**src/rtl/simple_bus_pkg.sv**
```systemverilog
// Shared types for the simple-system bus initiator: request/response records,
// FSM state encoding and the statistics counter width.
package simple_bus_pkg;

  typedef struct packed {
    logic        we;
    logic [3:0]  be;
    logic [31:0] addr;
    logic [31:0] wdata;
  } bus_req_t;

  typedef struct packed {
    logic [31:0] rdata;
    logic        err;
    logic        timeout;
  } bus_rsp_t;

  typedef enum logic [1:0] {
    IDLE,
    REQ,
    WAIT,
    RSP
  } init_state_e;

  localparam int STAT_W = 16;

endpackage

```
**src/rtl/sat_counter.sv**
```systemverilog
// Up-counter that sticks at all-ones; synchronous clear, async active-low reset.
module sat_counter #(
  parameter int WIDTH = 16
) (
  input  logic             clk_i,
  input  logic             rst_ni,
  input  logic             inc_i,
  input  logic             clr_i,
  output logic [WIDTH-1:0] count_o
);

  always_ff @(posedge clk_i or negedge rst_ni) begin
    if (!rst_ni) begin
      count_o <= '0;
    end else if (clr_i) begin
      count_o <= '0;
    end else if (inc_i && (count_o != {WIDTH{1'b1}})) begin
      count_o <= count_o + WIDTH'(1);
    end
  end

endmodule

```
**src/rtl/simple_bus_initiator.sv**
```systemverilog
// Single-outstanding bus initiator: command in, one-cycle request, bounded wait, response out.
// Optional event counters are built when SIMPLE_BUS_INITIATOR_STATS_EN is defined.
//
//   state | meaning
//   IDLE  | ready for a command
//   REQ   | req_o asserted for one cycle with the captured fields
//   WAIT  | counting cycles until rvalid_i or timeout
//   RSP   | response presented until rsp_ready_i
module simple_bus_initiator
  import simple_bus_pkg::*;
#(
  parameter int TIMEOUT_CYCLES = 16,
  parameter bit ADDR_ALIGN     = 1'b1
) (
  input  logic        clk_i,
  input  logic        rst_ni,
  input  logic        cmd_valid_i,
  output logic        cmd_ready_o,
  input  logic        cmd_we_i,
  input  logic [3:0]  cmd_be_i,
  input  logic [31:0] cmd_addr_i,
  input  logic [31:0] cmd_wdata_i,
  output logic        rsp_valid_o,
  input  logic        rsp_ready_i,
  output logic [31:0] rsp_rdata_o,
  output logic        rsp_err_o,
  output logic        rsp_timeout_o,
  output logic        req_o,
  output logic        we_o,
  output logic [3:0]  be_o,
  output logic [31:0] addr_o,
  output logic [31:0] wdata_o,
  input  logic        rvalid_i,
  input  logic [31:0] rdata_i,
  input  logic        err_i,
  output logic        busy_o
`ifdef SIMPLE_BUS_INITIATOR_STATS_EN
  ,
  output logic [STAT_W-1:0] stat_txn_o,
  output logic [STAT_W-1:0] stat_err_o,
  output logic [STAT_W-1:0] stat_timeout_o,
  output logic [STAT_W-1:0] stat_stray_o
`endif
);

  localparam logic [7:0] TIMEOUT_TC = 8'(TIMEOUT_CYCLES);

  init_state_e r_state;
  bus_req_t    r_req;
  bus_rsp_t    r_rsp;
  logic [7:0]  r_cnt;

  logic        w_req;
  logic        w_rsp;
  logic [31:0] w_addr;

  assign w_addr = ADDR_ALIGN ? {cmd_addr_i[31:2], 2'b00} : cmd_addr_i;

  always_ff @(posedge clk_i or negedge rst_ni) begin
    if (!rst_ni) begin
      r_state <= IDLE;
      r_req   <= '0;
      r_rsp   <= '0;
      r_cnt   <= '0;
    end else begin
      case (r_state)
        IDLE: begin
          if (cmd_valid_i) begin
            r_req   <= '{we: cmd_we_i, be: cmd_be_i, addr: w_addr, wdata: cmd_wdata_i};
            r_state <= REQ;
          end
        end
        REQ: begin
          r_cnt   <= 8'd1;
          r_state <= WAIT;
        end
        WAIT: begin
          // A response arriving in the terminal cycle still wins over the timeout.
          if (rvalid_i) begin
            r_rsp   <= '{rdata: (r_req.we ? 32'd0 : rdata_i), err: err_i, timeout: 1'b0};
            r_state <= RSP;
          end else if (r_cnt == TIMEOUT_TC) begin
            r_rsp   <= '{rdata: 32'd0, err: 1'b1, timeout: 1'b1};
            r_state <= RSP;
          end else begin
            r_cnt <= r_cnt + 8'd1;
          end
        end
        RSP: begin
          if (rsp_ready_i) r_state <= IDLE;
        end
        default: r_state <= IDLE;
      endcase
    end
  end

  assign w_req = (r_state == REQ);
  assign w_rsp = (r_state == RSP);

  assign cmd_ready_o   = (r_state == IDLE);
  assign busy_o        = (r_state != IDLE);
  assign req_o         = w_req;
  assign we_o          = w_req & r_req.we;
  assign be_o          = w_req ? r_req.be    : 4'd0;
  assign addr_o        = w_req ? r_req.addr  : 32'd0;
  assign wdata_o       = w_req ? r_req.wdata : 32'd0;
  assign rsp_valid_o   = w_rsp;
  assign rsp_rdata_o   = w_rsp ? r_rsp.rdata : 32'd0;
  assign rsp_err_o     = w_rsp & r_rsp.err;
  assign rsp_timeout_o = w_rsp & r_rsp.timeout;

`ifdef SIMPLE_BUS_INITIATOR_STATS_EN
  logic w_hs;
  logic w_stray;

  assign w_hs    = w_rsp & rsp_ready_i;
  assign w_stray = rvalid_i & (r_state != WAIT);

  sat_counter #(.WIDTH(STAT_W)) u_stat_txn (
    .clk_i(clk_i), .rst_ni(rst_ni), .inc_i(w_hs), .clr_i(1'b0), .count_o(stat_txn_o)
  );
  sat_counter #(.WIDTH(STAT_W)) u_stat_err (
    .clk_i(clk_i), .rst_ni(rst_ni), .inc_i(w_hs & r_rsp.err), .clr_i(1'b0), .count_o(stat_err_o)
  );
  sat_counter #(.WIDTH(STAT_W)) u_stat_timeout (
    .clk_i(clk_i), .rst_ni(rst_ni), .inc_i(w_hs & r_rsp.timeout), .clr_i(1'b0),
    .count_o(stat_timeout_o)
  );
  sat_counter #(.WIDTH(STAT_W)) u_stat_stray (
    .clk_i(clk_i), .rst_ni(rst_ni), .inc_i(w_stray), .clr_i(1'b0), .count_o(stat_stray_o)
  );
`endif

endmodule

```
**config.mk**
```make
export PLATFORM = asap7
export DESIGN_NAME = simple_bus_initiator
export DESIGN_NICKNAME = d
export VERILOG_FILES = /design/src/rtl/simple_bus_pkg.sv /design/src/rtl/sat_counter.sv /design/src/rtl/simple_bus_initiator.sv
export SDC_FILE = /design/constraint.sdc
export NUM_CORES = 1
export LEC_CHECK = 0
export ABC_AREA = 1
export BUFFER_PORTS_ARGS = -buffer_cell BUFx2_ASAP7_75t_R
export CORE_MARGIN = 1
export CORE_UTILIZATION = 41
export CORNER = TC
export CTS_CLUSTER_SIZE = 16
export DETAILED_ROUTE_END_ITERATION = 8
export PLACE_DENSITY_LB_ADDON = 0.08
export REMOVE_ABC_BUFFERS = 1
export SLEW_MARGIN = 20
export SYNTH_ARGS = -nofsm -noshare
export SYNTH_HDL_FRONTEND = slang
export SYNTH_SLANG_ARGS = --single-unit
```
**constraint.sdc**
```tcl
# times in ps, capacitances in fF
create_clock -name clk_i -period 350 [get_ports clk_i]
set_clock_uncertainty 15 [all_clocks]
set_input_delay 52.5 -clock clk_i [delete_from_list [all_inputs] [get_ports clk_i]]
set_output_delay 52.5 -clock clk_i [all_outputs]
set_load 2 [all_outputs]
```
Word level (Yosys, flattened, before mapping) --
Index checks and enable logic that the tools add are counted.
Cells by class: $add $sub $neg 1, equality and inequality tests 9, mux-type cells 15, bitwise operators 3, reductions and logical operators 8
Operator list (count):
- $mux W32 | 4
- $mux W34 | 2
- $mux W8 | 2
- $pmux W8 S2 | 1
- $add A8 B1 Y8 const B | 1
- $eq A8 B5 Y1 const B | 1
- $mux W2 | 4
- $ne A2 B2 Y1 const B | 4
- $pmux W2 S4 | 1
- $reduce_and A3 Y1 | 2
- $reduce_bool A2 Y1 | 3
- $eq A2 B2 Y1 const B | 2
- $mux W4 | 1
- $reduce_and A2 Y1 | 2
- $and A1 B1 Y1 | 3
- $ne A3 B3 Y1 const B | 1
- $eq A2 B1 Y1 const B | 1
- $logic_not A2 Y1 | 1
Word-level totals: register bits after elaboration 111, input port bits 107, output and inout port bits 107, word-level logic and storage cells 45

Longest topological paths before layout --
Gate-level depths: netlist of run 1.
depth after elaboration 4, gate-level depth with buffers 8, gate-level depth less buffers 7

Worst setup path before layout of run 1 --
Ideal clock, no wire load.
kind flip-flop to output port, from register r_state[1], to output addr_o[22], arrival 211.8 ps, required time 282.5 ps, path slack 70.7 ps, stages on the path, launching flop included 7, buffers on the path 2, cells stage by stage DFFASRHQNx1 INVx3 NOR2x2 INVx2 BUFx4f BUFx3 NOR2x1
On the way: longest elaborated chain between the ends 2
Ends and longest elaborated chain:
- start: declaration | RTL line simple_bus_initiator.sv:48 | init_state_e r_state;
- start signal: assignment | RTL line simple_bus_initiator.sv:61 | r_state <= IDLE;
- start signal: assignment | RTL line simple_bus_initiator.sv:70 | r_state <= REQ;
- start signal: assignment | RTL line simple_bus_initiator.sv:75 | r_state <= WAIT;
- $eq A2 B1 Y1 | RTL line simple_bus_initiator.sv:97 | assign w_req = (r_state == REQ);
- via req_o | RTL line simple_bus_initiator.sv:28 | output logic req_o,
- $mux W32 | RTL line simple_bus_initiator.sv:105 | assign addr_o = w_req ? r_req.addr : 32'd0;
- end: declaration | RTL line simple_bus_initiator.sv:31 | output logic [31:0] addr_o,
The timed path passes the listed nets, and every way through them passes these cells.

Worst setup path after layout of run 1 --
from register r_state[1], to output rsp_rdata_o[12]
On the way: longest elaborated chain between the ends 2
Ends and longest elaborated chain:
- $eq A2 B2 Y1 | RTL line simple_bus_initiator.sv:98 | assign w_rsp = (r_state == RSP);
- $mux W32 | RTL line simple_bus_initiator.sv:108 | assign rsp_rdata_o = w_rsp ? r_rsp.rdata : 32'd0;
- end: declaration | RTL line simple_bus_initiator.sv:25 | output logic [31:0] rsp_rdata_o,
No other way between the ends.

==> summary.txt, run 1 <==
Cells and area
  • Layout net count: 1120
  • Non-Filler Instances: 1122
  • Fin util: 58.55%
  • Share of layout cells above drive strength 1: 44.40%
  • Commonest cells after routing, fill and taps aside: BUFx2, NOR2x1, DFFASRHQNx1, TIEHIx1, AO21x1
  • Finished Cell Area: 116.3 µm²
  • Fillers: 1068
  • Commonest non-fill, non-tap cell in the layout: BUFx2
  • Antenna fix cells: 0
  • Area added between synthesis and finish: 40.91%

Power and ir drop
  • Lkg Pwr: 86.81 nW
  • Power Density: 15200 nW/µm²
  • Tot Pwr: 1.768 mW
  • Maximum vdd drop: 4.339 mV

STA
  • RSZ-0062 raised after global routing: yes
  • FMAX: 2893 MHz
  • Min Clock Period, post-route: 345.7 ps
  • Hold slack: 0.4473 ps
  • Final period util: 98.76%
  • Final setup vio count: 0
  • Rel. slew slack: 49.72%
  • Measured slew at the worst slew-check pin: 160.9 ps
  • Final hold viol count: 0
  • Fin. max-slew vios: 0

Clock network
  • Skew-Pair Late Insertion Delay: 67 ps
  • Total CTS buffers: 9
  • Clk pin slew, worst setup/hold paths: 32 ps
  • Root Driver: BUFx4
  • CTS tree: done
  • CTS sink count: 111
  • Max Root-Sink Buffers: 2
  • CTS H-Tree Depth: 3

Global route
  • Total global routing track utilization: 8.972%
  • Vias in the first global route: 6528
  • Total congestion overflow: 0
  • Pin count of the biggest net entering global routing: 97
  • First-pass GRT wire length: 3119 µm

Worst setup path
  • Crit end category: output port
  • Reg2reg start: r_state[1]$_DFFE_PN0P_
  • Worst EP arrival: 278 ps
  • Reg2Reg Depth: 5
  • Worst setup path startpoint: r_state[1]$_DFFE_PN0P_
  • CP Max Fanout: 36
  • WP data required: 283 ps
  • CP Class: flip-flop to output port
  • CP startpoint kind: flip-flop

Logic synthesis
  • Post-Syn Area: 82.54 µm²
  • Synth area leader: DFFASRHQNx1
  • Synth warnings: 1
  • Avg Inst Size Synth: 0.1435 µm²
  • Sequential fraction of the synthesis area: 50.98%
  • Largest cells by area after synthesis: DFFASRHQNx1, NOR2x1, AO21x1
  • Synth top area share: 50.98%
  • FF+latch count, synth: 111
  • Post-synthesis cell count: 575
  • Synth unique cells: 25

Status
  • Outcome: finished clean

Worst hold path
  • Worst min path class: input pin to async pin

Floorplan
  • Die extent in x: 16.19 µm
  • Number of top-level pins: 214
  • Cell Rows: 52
  • Total die area: 262.1 µm²
  • Core Region: 198.6 µm²
  • Die Height: 16.19 µm
  • Starting Density: 41.55%

Place
  • Cell Area, Placed: 103.8 µm²
  • RePlAce Congestion: 0.5508
  • I/O Buffers: 209
  • Detailed placement HPWL: 1388 µm
  • Placed insts: 972

Route
  • Antenna Nets Post-Route: 0
  • DR DRC count: 0
  • Pre-Repair DR Iteration Count: 3
  • Final WL: 1960 µm
  • Via density: 5.885
  • Via count: 6603
  • Drt initial violations: 137
  • Routed len/inst: 1.747 µm

Run
  • Max_cap viols: 0
-- cells in the mapped netlist, drive strengths merged --
master     count
TIELO          1
NOR3           1
AND4          32
DFFASRHQN    111
AO21         104
OA21           2
AND3           5
OAI21          6
INV           54
TIEHI          1
NOR2         145
AOI21          4
NAND2         27
AND2          36
NAND3          2
XOR2           2
BUF           42
-- final timing paths --
| path | slack (ps) | end |
|---|---|---|
| max | 4 | rsp_rdata_o[12] |
| min | 0.4 | r_req[3]$_DFFE_PN0P_ |
| max reg2reg | 47 | r_req[55]$_DFFE_PN0P_ |
| min reg2reg | 44 | r_rsp[1]$_DFFE_PN0P_ |
| max in group asynchronous | 216 | r_rsp[6]$_DFFE_PN0P_ |
| min in group clk_i | 3 | r_req[65]$_DFFE_PN0P_ |
-- routing by layer --
layer  part of all wire, %  vias up  wire [µm]  track usage [%]
M1                       -     2581          -                -
M2                      38     3510        746            20.74
M3                      46      412        910            17.22
M4                      11      100        220            3.511
M5                     4.2        0         83            2.730
M6                       0        0          0                0
M7                       0        -          0                0
-- kinds of logic after synthesis --
| logic type | after synthesis | share of synthesized area (%) |
|---|---|---|
| AO/OA/AOI/OAI | 116 | 13.20 |
| AND/OR/NAND/NOR | 248 | 27.40 |
| buffers and inverters | 96 | 7.931 |
| other | 2 | 0.1060 |
| XOR/XNOR | 2 | 0.3886 |
| flip-flops | 111 | 50.98 |
-- per-stage QoR --
stage               setup WS, ps  setup TNS [ps]
floorplan                 -314.5          -23340
global placement           53.14               0
detailed placement         50.40               0
CTS                        4.217               0
global route              -2.426          -33.45
finish                     4.341               0
-- timing repair --
item                                    in CTS  in global routing
endpoints found under the setup margin      91                 83
setup buffers                                3                  3
hold endpoints to repair                   140                 25
pin swaps                                    0                  1
hold buffers                               103                 25
resized for setup                           10                  8
-- worst max-delay path, stage by stage, from the launching register on --
cell         delay, ps
DFFASRHQNx1         74
BUFx3               29
NOR2x1              14
BUFx10              27
AND2x2              31
BUFx2               21
-- power by group --
part / internal, mW / leakage (nW) / switching, mW / total, mW
Sequential: 0.589 / 18.6 / 0.122 / 0.711
Clock: 0.0875 / 2.33 / 0.124 / 0.211
Combinational: 0.412 / 65.9 / 0.434 / 0.846
-- state kept, by name, indices dropped and copies added (netlist names) --
signal and flops:
r_cnt 8, r_req 67, r_rsp 34, r_state 2
-- final cells by class --
| cell class | count | area (µm²) | share of cell area (%) |
|---|---|---|---|
| clock buffers | 13 | 1.575 | 1.354 |
| clock inverters | 3 | 0.2770 | 0.2382 |
| inverters | 54 | 2.537 | 2.181 |
| multi-input cells | 366 | 33.88 | 29.13 |
| flip-flops and latches | 111 | 42.08 | 36.18 |
| well taps | 104 | 3.033 | 2.607 |
| tie cells | 113 | 4.943 | 4.250 |
| repair buffers | 358 | 27.98 | 24.06 |
Note: power is estimated with default switching activity, not from simulation.
==> inputs of run 2 (changes only) <==
Settings changed: SKIP_LAST_GASP set to 1.
Clock period 350 ps to 300 ps, I/O delays scaled along.
==> run 2 against run 1 <==
Compared with the run above:
- the run now ends with setup timing unresolved
- sequential power up 16%
- total power up 22%
- global-route usage up 0.74 points
- die area unchanged
- critical path type unchanged
- highest routed layer unchanged
- count of clock-buffer cells in the layout down 2
- clock power up 13%
==> summary.txt, run 2 (synthesis results as in run 1) <==
Route
  • M3 wire len: 1024 µm
  • Routed len/inst: 1.765 µm
  • Wire length on M4: 213 µm
  • DR DRC count: 0
  • Final WL: 2088 µm
  • Drt initial violations: 157
  • M2 WL: 762 µm
  • Antenna Nets Post-Route: 0
  • Via count: 6950
  • Pre-Repair DR Iteration Count: 4
  • Via density: 5.875

STA
  • Hold slack: 4.319 ps
  • Fin Setup TNS: -2737 ps
  • Fin worst setup slack: -33.63 ps
  • Final period util: 111.2%
  • Final hold viol count: 0
  • Rel. slew slack: 54.12%
  • Measured slew at the worst slew-check pin: 146.8 ps
  • FMAX: 2997 MHz
  • Fin. max-slew vios: 0
  • RSZ-0062 raised after global routing: yes
  • Min Clock Period, post-route: 333.6 ps
  • Final setup vio count: 123

Floorplan
  • Core Region: 198.6 µm²
  • Cell Rows: 52
  • Number of top-level pins: 214
  • Total die area: 262.1 µm²
  • Starting Density: 41.55%
  • Die Height: 16.19 µm
  • Die extent in x: 16.19 µm

Global route
  • Pin count of the biggest net entering global routing: 96
  • Vias in the first global route: 6823
  • Total congestion overflow: 0
  • First-pass GRT wire length: 3339 µm
  • Total global routing track utilization: 9.710%

Clock network
  • CTS tree: done
  • CTS H-Tree Depth: 3
  • Skew-Pair Late Insertion Delay: 68 ps
  • Root Driver: BUFx4
  • Total CTS buffers: 9
  • CTS sink count: 111
  • Max Root-Sink Buffers: 2
  • Clk pin slew, worst setup/hold paths: 31 ps

Run
  • Max_cap viols: 0

Power and ir drop
  • Sw Share: 38.57%
  • Seq pwr share: 38.1%
  • Clk pwr share: 11.0%
  • Maximum vdd drop: 4.824 mV
  • Power Density: 17600 nW/µm²
  • Int Pwr: 1.329 mW
  • Total net switching power: 834.4 µW
  • Lkg Pwr: 97.23 nW
  • Gate power share: 50.8%

Worst setup path
  • Crit-path max cell delay: 73 ps
  • CP startpoint kind: flip-flop
  • CP Class: flip-flop to output port
  • Buf+Inv Stages, Crit Path: 3
  • CP top delay family: buffers and inverters
  • CP Max Fanout: 9
  • Critical-path cell list: BUFx3, NOR2x2, BUFx4, AND2x2, BUFx2
  • Crit end category: output port
  • Max stage delay cell, worst path: DFFASRHQNx1
  • WP data required: 240 ps
  • Worst EP arrival: 274 ps

Cells and area
  • Antenna fix cells: 0
  • Commonest non-fill, non-tap cell in the layout: BUFx2
  • Fillers: 1058
  • Non-Filler Instances: 1183
  • Fin util: 61.86%
  • Share of layout cells above drive strength 1: 47.82%
  • Commonest cells after routing, fill and taps aside: BUFx2, NOR2x1, DFFASRHQNx1, TIEHIx1, AO21x1
  • Top Registers: r_req x67, r_rsp x34, r_cnt x8
  • Top reg by flops: r_req
  • Max reg flops: 67
  • Layout net count: 1181
  • Area added between synthesis and finish: 48.88%

Worst hold path
  • Worst min path class: input pin to flip-flop

Place
  • I/O Buffers: 209
  • RePlAce Congestion: 0.5653
  • Dpl ws: 25.25 ps
  • Detailed placement HPWL: 1370 µm
  • Placed insts: 976

Status
  • Outcome: complete, but fails checks
  • Failing checks: setup timing
[run 2: final timing paths]
path | start | to | slack, ps | depth (start not counted)
setup reg to reg | r_state[1]$_DFFE_PN0P_ | r_req[12]$_DFFE_PN0P_ | -11 | 6
hold / removal | rsp_ready_i | r_state[1]$_DFFE_PN0P_ | 4 | 4
hold reg to reg | r_rsp[1]$_DFFE_PN0P_ | r_rsp[1]$_DFFE_PN0P_ | 44 | 1
setup / recovery | r_state[1]$_DFFE_PN0P_ | rsp_rdata_o[29] | -34 | 5
min in group asynchronous | rst_ni | r_req[28]$_DFFE_PN0P_ | 12 | 4
max in group asynchronous | rst_ni | r_req[39]$_DFFE_PN0P_ | 205 | 4
[run 2: repair_timing]
action	in CTS	in global routing
pin swaps	0	3
gates resized for setup	30	37
endpoints found under the setup margin	101	104
setup buffers	7	7
hold endpoints to repair	129	0
hold buffers	172	0
gates cloned	5	2
[run 2: final cells by class]
cell class | count | area [µm²] | share of cell area, %
clock inverters | 5 | 0.4957 | 0.4034
inverters | 54 | 2.566 | 2.088
well taps | 104 | 3.033 | 2.468
flip-flops and latches | 111 | 42.08 | 34.24
repair inverters | 1 | 0.05832 | 0.04746
tie cells | 113 | 4.943 | 4.022
clock buffers | 11 | 1.268 | 1.032
repair buffers | 418 | 33.85 | 27.55
multi-input cells | 366 | 34.58 | 28.14
[run 2: worst register-to-register path: stages, from the launching register on]
cell and delay (ps):
DFFASRHQNx1 71, BUFx3 27, BUFx3 19, AND3x1 37, BUFx24 38, NOR2x1 72
AO21x1 29
[run 2: layer usage]
| layer | track usage [%] | vias up | part of all wire, % |
|---|---|---|---|
| M1 | - | 2703 | - |
| M2 | 21.46 | 3688 | 36 |
| M3 | 19.73 | 455 | 49 |
| M4 | 3.138 | 104 | 10 |
| M5 | 3.273 | 0 | 4.2 |
| M6 | 0 | 0 | 0 |
| M7 | 0 | - | 0 |
[run 2: per-stage QoR]
stage	instance area, µm²	power (mW)
2_1_floorplan	83.32	1.540
6_report	122.9	2.163
3_3_place_gp	104.2	1.759
3_5_place_dp	104.2	1.771
4_1_cts	121.0	2.118
5_1_grt	122.9	2.244
[run 2: power by group through the flow]
stage / Clock, mW / Combinational (mW) / Sequential (mW)
after detailed placement: 0 / 0.929 / 0.842
after global placement: 0 / 0.922 / 0.837
after global routing: 0.256 / 1.15 / 0.838
final: 0.239 / 1.10 / 0.825
after floorplan: 0 / 0.694 / 0.846
after CTS: 0.244 / 1.05 / 0.827
==> inputs of run 3 (changes only) <==
Settings changed: REMOVE_ABC_BUFFERS 1 to not set.
==> run 3 against run 2 <==
Compared with the run above:
- the run still ends with setup timing unresolved
- non-clock buffer count up 10
- register-to-register slack better by 9 ps
- highest routed layer unchanged
- cell count up 0.76%
- design area up 1.0%
- global-route usage down 0.52 points
- clock power up 3%
- first-iteration DRC count up 11%
- critical path depth up 2
- flip-flop and latch count unchanged
- via count down 0.40%
- sequential share of layout area down 0.35 points
==> summary.txt, run 3 (synthesis results as in run 1) <==
Clock network
  • Clk pin slew, worst setup/hold paths: 34 ps
  • Max Root-Sink Buffers: 2
  • Skew-Pair Late Insertion Delay: 68 ps
  • Total CTS buffers: 9
  • CTS sink count: 111
  • CTS tree: done
  • CTS H-Tree Depth: 3
  • Root Driver: BUFx4

Cells and area
  • Fillers: 1040
  • Antenna fix cells: 0
  • Non-Filler Instances: 1192
  • Commonest cells after routing, fill and taps aside: BUFx2, NOR2x1, DFFASRHQNx1, TIEHIx1, AO21x1
  • Max reg flops: 67
  • Fin util: 62.50%
  • Share of layout cells above drive strength 1: 48.16%
  • Top reg by flops: r_req
  • Commonest non-fill, non-tap cell in the layout: BUFx2
  • Layout net count: 1190
  • Top Registers: r_req x67, r_rsp x34, r_cnt x8
  • Area added between synthesis and finish: 50.42%

STA
  • Fin worst setup slack: -35.80 ps
  • Final hold viol count: 0
  • Final period util: 111.9%
  • Fin. max-slew vios: 0
  • Final setup vio count: 107
  • Rel. slew slack: 54.67%
  • Min Clock Period, post-route: 335.8 ps
  • Measured slew at the worst slew-check pin: 145.1 ps
  • RSZ-0062 raised after global routing: yes
  • Hold slack: 3.853 ps
  • FMAX: 2978 MHz

Route
  • Via density: 5.807
  • Routed len/inst: 1.717 µm
  • DR DRC count: 0
  • Antenna Nets Post-Route: 0
  • Pre-Repair DR Iteration Count: 3
  • Via count: 6922
  • Final WL: 2047 µm
  • Drt initial violations: 174

Power and ir drop
  • Power Density: 17560 nW/µm²
  • Lkg Pwr: 100.0 nW
  • Maximum vdd drop: 4.253 mV
  • Tot Pwr: 2.180 mW

Global route
  • First-pass GRT wire length: 3189 µm
  • GR Layer Usage M2: 20.50%
  • Vias in the first global route: 6742
  • Pin count of the biggest net entering global routing: 52
  • GR Layer Usage M4: 2.495%
  • Most used routing layer: M2
  • M3 Use GR: 18.64%
  • Total congestion overflow: 0
  • Total global routing track utilization: 9.189%

Place
  • Placed insts: 980
  • Dpl ws: 11.80 ps
  • RePlAce Congestion: 0.5698
  • I/O Buffers: 209
  • Detailed placement HPWL: 1404 µm

Floorplan
  • Core Region: 198.6 µm²
  • Starting Density: 41.55%
  • Number of top-level pins: 214
  • Die extent in x: 16.19 µm
  • Total die area: 262.1 µm²
  • Cell Rows: 52
  • Die Height: 16.19 µm

Status
  • Failing checks: setup timing
  • Outcome: complete, but fails checks

Run
  • Max_cap viols: 0

Worst setup path
  • Crit end category: output port
  • CP startpoint kind: flip-flop
  • Worst EP arrival: 276 ps
  • CP Class: flip-flop to output port
  • WP data required: 240 ps
  • CP Max Fanout: 12

Worst hold path
  • Worst min path class: input pin to flip-flop
run 3: layer usage:
layer / wire, µm / vias to the layer above
M1: - / 2721
M2: 743 / 3623
M6: 0 / 0
M3: 1005 / 447
M7: 0 / -
M5: 107 / 0
M4: 191 / 131
run 3: worst paths after layout:
path                                   startpoint                endpoint  slack [ps]  depth (start not counted)
min reg2reg                  r_rsp[1]$_DFFE_PN0P_    r_rsp[1]$_DFFE_PN0P_          46                          1
min                                      rvalid_i  r_state[0]$_DFFE_PN0P_           4                          4
max in group asynchronous                  rst_ni    r_rsp[6]$_DFFE_PN0P_         198                          4
max reg2reg                r_state[1]$_DFFE_PN0P_   r_req[36]$_DFFE_PN0P_          -2                          6
min in group asynchronous                  rst_ni   r_rsp[29]$_DFFE_PN0P_           9                          4
max                        r_state[1]$_DFFE_PN0P_             wdata_o[28]         -36                          7
run 3: metrics by stage:
step                      setup TNS (ps)  instance area (µm²)
after floorplan                        0                87.39
after detailed placement               0                104.5
after CTS                          -3006                120.1
final                              -3006                124.1
after global placement                 0                104.5
after global routing               -4229                124.1
run 3: layout make-up:
class	instances	area [µm²]	share of cell area, %
inverters	54	2.552	2.055
flip-flops and latches	111	42.08	33.89
well taps	104	3.033	2.443
clock buffers	12	1.400	1.127
tie cells	113	4.943	3.981
clock inverters	4	0.6269	0.5050
repair buffers	428	34.99	28.19
multi-input cells	366	34.53	27.81
run 3: power by group:
part           total, mW  switching (mW)  internal [mW]  leakage (nW)
Sequential         0.830           0.144          0.686          18.6
Clock              0.246           0.151         0.0945          2.28
Combinational       1.10           0.538          0.566          79.2
Total               2.18           0.833           1.35           100
run 3: timing repair:
item | CTS | global route
hold buffers | 173 | 0
setup endpoints to repair | 102 | 102
setup buffers | 6 | 12
pin swaps | 0 | 2
hold endpoints to repair | 130 | 0
gates cloned | 1 | 4
resized for setup | 9 | 88
run 3: critical path: stages, from the launching register on:
cell,delay (ps)
DFFASRHQNx1,75
INVx3,17
NOR2x2,16
INVx5,14
BUFx3,23
BUFx12f,20
NOR2x1,11
BUFx2,24
